File: config.mk
export PLATFORM = asap7
export DESIGN_NAME = ripple_carry_b_bit
export DESIGN_NICKNAME = d
export VERILOG_FILES = /design/src/rtl/ripple_carry_b_bit.sv
export SDC_FILE = /design/constraint.sdc
export NUM_CORES = 1
export LEC_CHECK = 0
export BUFFER_PORTS_ARGS = -buffer_cell BUFx2_ASAP7_75t_R
export CORE_MARGIN = 1
export CORE_UTILIZATION = 30
export CORNER = TC
export DETAILED_ROUTE_END_ITERATION = 8
export SLEW_MARGIN = 15
export SYNTH_ARGS = -nofsm -noshare
export SYNTH_HDL_FRONTEND = slang
export SYNTH_SLANG_ARGS = --single-unit
File: constraint.sdc
# times in ps, capacitances in fF
create_clock -name clk -period 300 [get_ports clk]
set_input_delay 0 -clock clk [delete_from_list [all_inputs] [get_ports clk]]
set_output_delay 0 -clock clk [all_outputs]
set_load 2 [all_outputs]
File: src/rtl/ripple_carry_b_bit.sv
// B-bit ripple-carry adder with a registered sum, carry-out and group propagate.
// Define RIPPLE_OVF_EN to add a registered two's-complement overflow output (ovf).
module ripple_carry_b_bit #(
  parameter int B = 4
) (
  input  logic         clk,
  input  logic         rst,
  input  logic         in_valid,
  input  logic [B-1:0] a,
  input  logic [B-1:0] b,
  input  logic         cin,
  output logic [B-1:0] sum,
  output logic         cout,
  output logic         p,
`ifdef RIPPLE_OVF_EN
  output logic         ovf,
`endif
  output logic         out_valid
);

  logic [B-1:0] w_prop;
  logic [B-1:0] w_gen;
  logic [B-1:0] w_sum;
  logic [B:0]   w_c;
  logic         w_p;

  assign w_c[0] = cin;

  for (genvar i = 0; i < B; i++) begin : g_fa
    assign w_prop[i]  = a[i] ^ b[i];
    assign w_gen[i]   = a[i] & b[i];
    assign w_sum[i]   = w_prop[i] ^ w_c[i];
    assign w_c[i+1]   = w_gen[i] | (w_prop[i] & w_c[i]);
  end

  assign w_p = &w_prop;

  logic [B-1:0] r_sum;
  logic         r_cout;
  logic         r_p;
  logic         r_valid;

  // Data registers hold across idle cycles; only the valid flag follows in_valid.
  always_ff @(posedge clk or posedge rst) begin
    if (rst) begin
      r_sum   <= '0;
      r_cout  <= 1'b0;
      r_p     <= 1'b0;
      r_valid <= 1'b0;
    end else begin
      r_valid <= in_valid;
      if (in_valid) begin
        r_sum  <= w_sum;
        r_cout <= w_c[B];
        r_p    <= w_p;
      end
    end
  end

  assign sum       = r_sum;
  assign cout      = r_cout;
  assign p         = r_p;
  assign out_valid = r_valid;

`ifdef RIPPLE_OVF_EN
  logic r_ovf;

  always_ff @(posedge clk or posedge rst) begin
    if (rst) begin
      r_ovf <= 1'b0;
    end else if (in_valid) begin
      r_ovf <= w_c[B] ^ w_c[B-1];
    end
  end

  assign ovf = r_ovf;
`endif

endmodule

==> results of run 1 <==
-- state kept, by name, indices dropped and copies added, names as in the netlist --
name	flops
cout	1
p	1
sum	4
out_valid	1
-- critical path, stage by stage --
cell     delay [ps]
BUFx2            21
FAx1             24
INVx1            17
FAx1             23
INVx1            17
FAx1             22
INVx1            17
FAx1             47
NAND2x1          17
OA21x2           23
-- kinds of logic after synthesis --
kind of cell / Yosys count / share of synthesized area
AO/OA/AOI/OAI: 6 / 0.102
buffers and inverters: 13 / 0.102
other: 1 / 0.00730
XOR/XNOR: 4 / 0.117
adder cells (fa/ha/maj): 4 / 0.136
AND/OR/NAND/NOR: 6 / 0.0925
flip-flops: 7 / 0.443
-- what timing repair did --
item | in CTS | in global routing
hold endpoints to repair | 8 | 0
resized for setup | 0 | 0
hold buffers | 4 | 0
setup buffers | 0 | 0
-- report_power, final --
group	leakage, nW	total [W]	switching, W	internal, W
sequential	1.26	0.0000286	0.000000982	0.0000276
clock	0.273	0.0000230	0.00000962	0.0000134
combinational	3.59	0.0000274	0.0000140	0.0000134
-- cell usage in the layout, fill, tap and decap left out --
master and count:
AND5x1 1, OA21x2 5, DFFASRHQNx1 7, INVx1 12, AO21x2 1, FAx1 4, NAND2x1 5, XOR2x1 4
TIEHIx1 7, BUFx2 26
-- worst min-delay path by stage --
| stage | depth (start not counted) | from | to | slack (ps) |
|---|---|---|---|---|
| after floorplan | 0 | in_valid | out_valid | -10 |
| after global placement | 2 | rst | cout | 14 |
| after detailed placement | 2 | rst | cout | 14 |
| after CTS | 4 | rst | p | 7 |
| after global routing | 4 | cin | sum[0] | 8 |
| final | 4 | rst | sum[3] | 7 |
-- cell type report --
| cell class | count | area, sq um |
|---|---|---|
| tap | 32 | 0.933 |
| multi-input combinational | 20 | 2.68 |
| sequential | 7 | 2.65 |
| clock buffer | 4 | 0.292 |
| fill | 120 | 10.1 |
| inverter | 12 | 0.525 |
| timing repair buffer | 22 | 1.60 |
| tie | 7 | 0.306 |
-- through the flow --
| step | std cells | instance area (sq um) | hold slack, ps | setup WS, ps | util |
|---|---|---|---|---|---|
| after floorplan | 47 | 6.25 | -10.4 | 87.0 | - |
| after global placement | 96 | 8.41 | 13.7 | 50.8 | 0.440 |
| after detailed placement | 96 | 8.41 | 14.1 | 49.5 | 0.440 |
| after CTS | 104 | 9.00 | 6.89 | 87.1 | 0.470 |
| after global routing | 104 | 9.00 | 7.62 | 75.8 | 0.470 |
| final | 104 | 9.00 | 7.45 | 89.3 | 0.470 |
-- layer usage --
metal  global-route usage  part of all wire  vias to the layer above
M3                 0.0582              0.44                       21
M4                 0.0130              0.11                        9
M2                 0.0594              0.36                      213
M5                 0.0328             0.084                        0
M6                      0                 0                        0
M1                      -                 -                      157
M7                      0                 0                        -
==> results.yml, run 1 <==
placed_design:
  place_congestion: 0.457
  io_buffers: 18
  dp_hpwl_microns: 83.2
sta:
  tightestPinTransition_ps: 57.2
  maxSlewHeadroom: 0.821
  slew_viol_final: 0
  hold_viol: 0
  finalCriticalPeriod_ps: 211
  setup_viol: 0
  clock_skew_ps: 0
  max_clock_freq_ghz: 4.75
  fin_setup_tns_ps: 0
  period_share: 0.702
  grt_setup_unrepaired: "false"
synth:
  syn_area_sq_um: 5.99
  synth-main-ff-cell: "DFFASRHQNx1"
  yosysSeqAreaShare: 0.443
  synth_area_leader_cell: "DFFASRHQNx1"
  synth_warnings: 1
  syn_avg_cell_area_sq_um: 0.146
  yosysMostFrequentCell: "INVx1"
  yosys-top-cells-area: "DFFASRHQNx1 44%, FAx1 14%, XOR2x1 12%"
  postSynthCellCount: 41
  ys_types: 10
  yosys.area.top_type_share: 0.443
  synth-seq-cells: 7
  synthArstFlopShare: 1.00
  yosys-top-cells-count: "12 x INVx1, 7 x DFFASRHQNx1, 5 x NAND2x1, 5 x OA21x2"
job:
  maxCapViolCount: 0
setup_path:
  crit_required_ps: 318
  crit_arrival_ps: 229
  cp_max_fo: 2
  rr_startpoint: "sum[1]"
  worstSetupStartpointType: "primary input"
  timing.rr.end: "sum[1]"
  worstSetupPathType: "in -> reg"
  cp-endpoint: "sum[3]"
  endpoint_kind: "flop"
  rrSetupSlack_ps: 191
  reg2reg_depth: 2
  startpoint: "b[0]"
detailed_routing:
  drt_wl_total_microns: 95
  drtPass1Iterations: 2
  wl_m4_microns: 10
  ant_nets: 0
  drtIter0Drc: 13
  wire_per_inst_microns: 0.913
  wl_m2_microns: 34
  route.vias.total: 400
  m3WireLength_microns: 42
  drc: 0
  viasPerCell: 3.85
floorplanning:
  die_area_sq_um: 41.8
  die_w_microns: 6.47
  initial_core_util: 0.313
  core_area_sq_um: 19.1
  die_y_microns: 6.47
  ios: 19
  placementRows: 16
layout:
  insertedDiodeCount: 0
  fin_nets: 89
  synthToLayoutAreaGrowth_pct: 50.1
  drive_above_1_share: 0.444
grt:
  first_global_vias: 434
  grt_pass1_wl_microns: 169
  grt_start_max_net_pins: 14
  grt.total_usage: 0.0326
  grt-ovfl-total: 0
pwr:
  p_leak_nw: 5.12
  peakVddDrop_v: 0.00285
  power_per_cell_area_nw_per_um2: 8780
  power_w: 0.0000790
clock_network:
  cts_tree: "built"
  h-tree-depth: 1
  cts_made_buffers: 3
  clk_latency_ps: 36
  cts_sinks: 7
  clkTransAtPathRegs_ps: 14
  clock_path_buffers: 2
  clockRootBuffer: "BUFx2"
run_status:
  status: "finished clean"
worst_hold_path:
  hold_path.class: "in -> async"
Note: power is estimated with default switching activity, not from simulation.
==> run 2: changes to the inputs <==
--- a/config.mk
+++ b/config.mk
@@ -5,6 +5,7 @@
 export SDC_FILE = /design/constraint.sdc
 export NUM_CORES = 1
 export LEC_CHECK = 0
+export ABC_AREA = 1
 export BUFFER_PORTS_ARGS = -buffer_cell BUFx2_ASAP7_75t_R
 export CORE_MARGIN = 1
 export CORE_UTILIZATION = 30
==> constraint.sdc (replaced) <==
# times in ps, capacitances in fF
create_clock -name clk -period 215 [get_ports clk]
set_input_delay 0 -clock clk [delete_from_list [all_inputs] [get_ports clk]]
set_output_delay 0 -clock clk [all_outputs]
set_load 2 [all_outputs]
==> run 2 against run 1 <==
Critical path depth stayed put. Global-route usage is 0.058 points higher. Sequential cell count stayed put. Largest cell class unchanged. Total power is 42% higher. Count of clock-buffer cells in the layout stayed put. Die area is 5.4% higher. Combinational power is 53% higher. Utilization is 1.4 points higher. Synthesized cell count is 9.8% higher.
==> results.yml, run 2 <==
clock_network:
  clk_latency_ps: 36
  cts_sinks: 7
  clockRootBuffer: "BUFx2"
  cts_made_buffers: 3
  clkTransAtPathRegs_ps: 14
  cts-resized-gates: 0
  cts_tree: "built"
  h-tree-depth: 1
  clock_path_buffers: 2
layout:
  fin_nets: 97
  stdcell_area_sq_um: 9.61
  largest_reg_flops: 4
  multiInputGateArea_sq_um: 2.93
  mostFrequentLayoutCell: "BUFx2"
  ff_latch_area_sq_um: 2.65
  final_cell_mix: "28 x BUFx2, 11 x INVx1, 7 x NOR2x1, 7 x DFFASRHQNx1, 7 x TIEHIx1"
  drive_above_1_share: 0.463
  fillers: 137
  synthToLayoutAreaGrowth_pct: 48.8
  insertedDiodeCount: 0
floorplanning:
  die_w_microns: 6.64
  initial_core_util: 0.326
  die_area_sq_um: 44.1
  ios: 19
  placementRows: 16
  core_area_sq_um: 19.8
  die_y_microns: 6.64
synth:
  synth_xor_area_frac: 0.0790
  postSynthCellCount: 45
  yosys.area.top_type_share: 0.411
  synthAdderAreaFrac: 0.126
  synth-main-ff-cell: "DFFASRHQNx1"
  yosysMostFrequentCell: "INVx1"
  synth_comb_area_leader: "simple AND/OR/NAND/NOR gates"
  syn_area_sq_um: 6.46
  yosysSeqAreaShare: 0.411
  ys_types: 14
  synth_warnings: 1
  synth_compound_area_frac: 0.113
  synth-seq-cells: 7
  syn_avg_cell_area_sq_um: 0.144
  yosys.area_share.simple: 0.135
  yosys-top-cells-area: "DFFASRHQNx1 41%, FAx1 13%, NOR2x1 9.5%"
  synth_area_leader_cell: "DFFASRHQNx1"
  yosys-top-cells-count: "11 x INVx1, 7 x DFFASRHQNx1, 7 x NOR2x1, 4 x AO21x2, 4 x FAx1"
  synthArstFlopShare: 1.00
grt:
  grt-ovfl-total: 0
  grt_start_max_net_pins: 12
  first_global_vias: 461
  grt_pass1_wl_microns: 177
  grt.total_usage: 0.0332
run_status:
  status: "finished clean"
pwr:
  peakVddDrop_v: 0.00345
  p_clk_frac: 0.284
  p_sw_w: 0.0000357
  power_w: 0.000112
  internal_power_w: 0.0000761
  p_seq_frac: 0.342
  p_leak_nw: 5.59
  swShare: 0.320
  power_per_cell_area_nw_per_um2: 11600
  combPwrFrac: 0.374
sta:
  tightestPinTransition_ps: 56.7
  slew_viol_final: 0
  setup_viol: 0
  clock_skew_ps: 0
  maxSlewHeadroom: 0.823
  hold_viol: 0
  grt_setup_unrepaired: "false"
  finalCriticalPeriod_ps: 203
  period_share: 0.944
  max_clock_freq_ghz: 4.93
detailed_routing:
  route.vias.total: 417
  m3WireLength_microns: 43
  drt_wl_total_microns: 96
  wl_m2_microns: 32
  wire_per_inst_microns: 0.857
  drtIter0Drc: 23
  drc: 0
  ant_nets: 0
  top_layer: "M5"
  viasPerCell: 3.72
  drtPass1Iterations: 2
  wl_m4_microns: 12
setup_path:
  crit_path_max_incr_delay_ps: 48
  endpoint_kind: "flop"
  slowest_stage: "FAx1"
  crit_arrival_ps: 221
  cp_max_fo: 2
  worstSetupPathType: "in -> reg"
  worstSetupStartpointType: "primary input"
  crit_required_ps: 233
  path_cells: "BUFx2, FAx1, INVx1, FAx1, INVx1, FAx1, INVx1, FAx1, NOR2x1, AO21x2"
  crit_path_frequent_cell: "FAx1"
  reg2reg_depth: 3
placed_design:
  place_congestion: 0.496
  dp_hpwl_microns: 89.6
  io_buffers: 18
  placed_area_sq_um: 8.88
job:
  maxCapViolCount: 0
worst_hold_path:
  hold_path.class: "in -> async"
==> run 2: critical path, delay by kind of cell <==
kind,cells,cell delay [ps]
adders and majority gates,4,117
buffers and inverters,4,71
AOI/OAI and AO/OA,1,17
and+or+nand+nor,1,16
==> run 2: logic make-up after synthesis <==
logic type | count (synthesis)
AND/OR/NAND/NOR | 10
other | 1
XOR/XNOR | 3
adder cells (fa/ha/maj) | 4
AO/OA/AOI/OAI | 7
buffers and inverters | 13
flip-flops | 7
==> run 2: layer usage <==
layer	track usage	vias up
M2	0.0560	213
M6	0	0
M7	0	-
M3	0.0591	19
M5	0.0331	0
M4	0.0186	7
M1	-	178
==> run 2: worst paths after layout <==
kind                           from   endpoint  slack [ps]
setup / recovery               b[0]     sum[3]          12
hold / removal                  rst  out_valid           7
setup reg to reg                  p          p         105
hold reg to reg              sum[2]     sum[2]          68
max in group asynchronous       rst     sum[0]         192
min in group clk           in_valid  out_valid           8
==> run 2: power groups by stage <==
stage / clock network [W] / registers [W] / logic (W)
after floorplan: 0 / 0.0000388 / 0.0000272
after global placement: 0 / 0.0000389 / 0.0000401
after detailed placement: 0 / 0.0000389 / 0.0000404
after CTS: 0.0000325 / 0.0000383 / 0.0000425
after global routing: 0.0000340 / 0.0000385 / 0.0000443
final: 0.0000318 / 0.0000383 / 0.0000418
==> run 2: timing repair <==
action	4_1_cts	5_1_grt
hold endpoints to repair	9	0
hold buffers	6	0
setup buffers	0	0
==> run 2: layout make-up <==
type                    instances  area share
clock buffers                   4      0.0303
inverters                      12      0.0592
multi-input cells              24       0.305
flip-flops and latches          7       0.276
well taps                      32      0.0971
tie cells                       7      0.0319
repair buffers                 26       0.200
==> run 2: through the flow <==
step | hold slack [ps] | TNS [ps] | setup WS (ps) | utilization | cells
finish | 7.01 | 0 | 12.1 | 0.485 | 112
global route | 6.76 | 0 | 2.02 | 0.485 | 112
CTS | 6.74 | 0 | 10.4 | 0.485 | 112
detailed placement | 12.6 | -34.2 | -27.4 | 0.448 | 102
global placement | 12.6 | -27.7 | -23.2 | 0.448 | 102
floorplan | -10.4 | 0 | 7.69 | - | 51
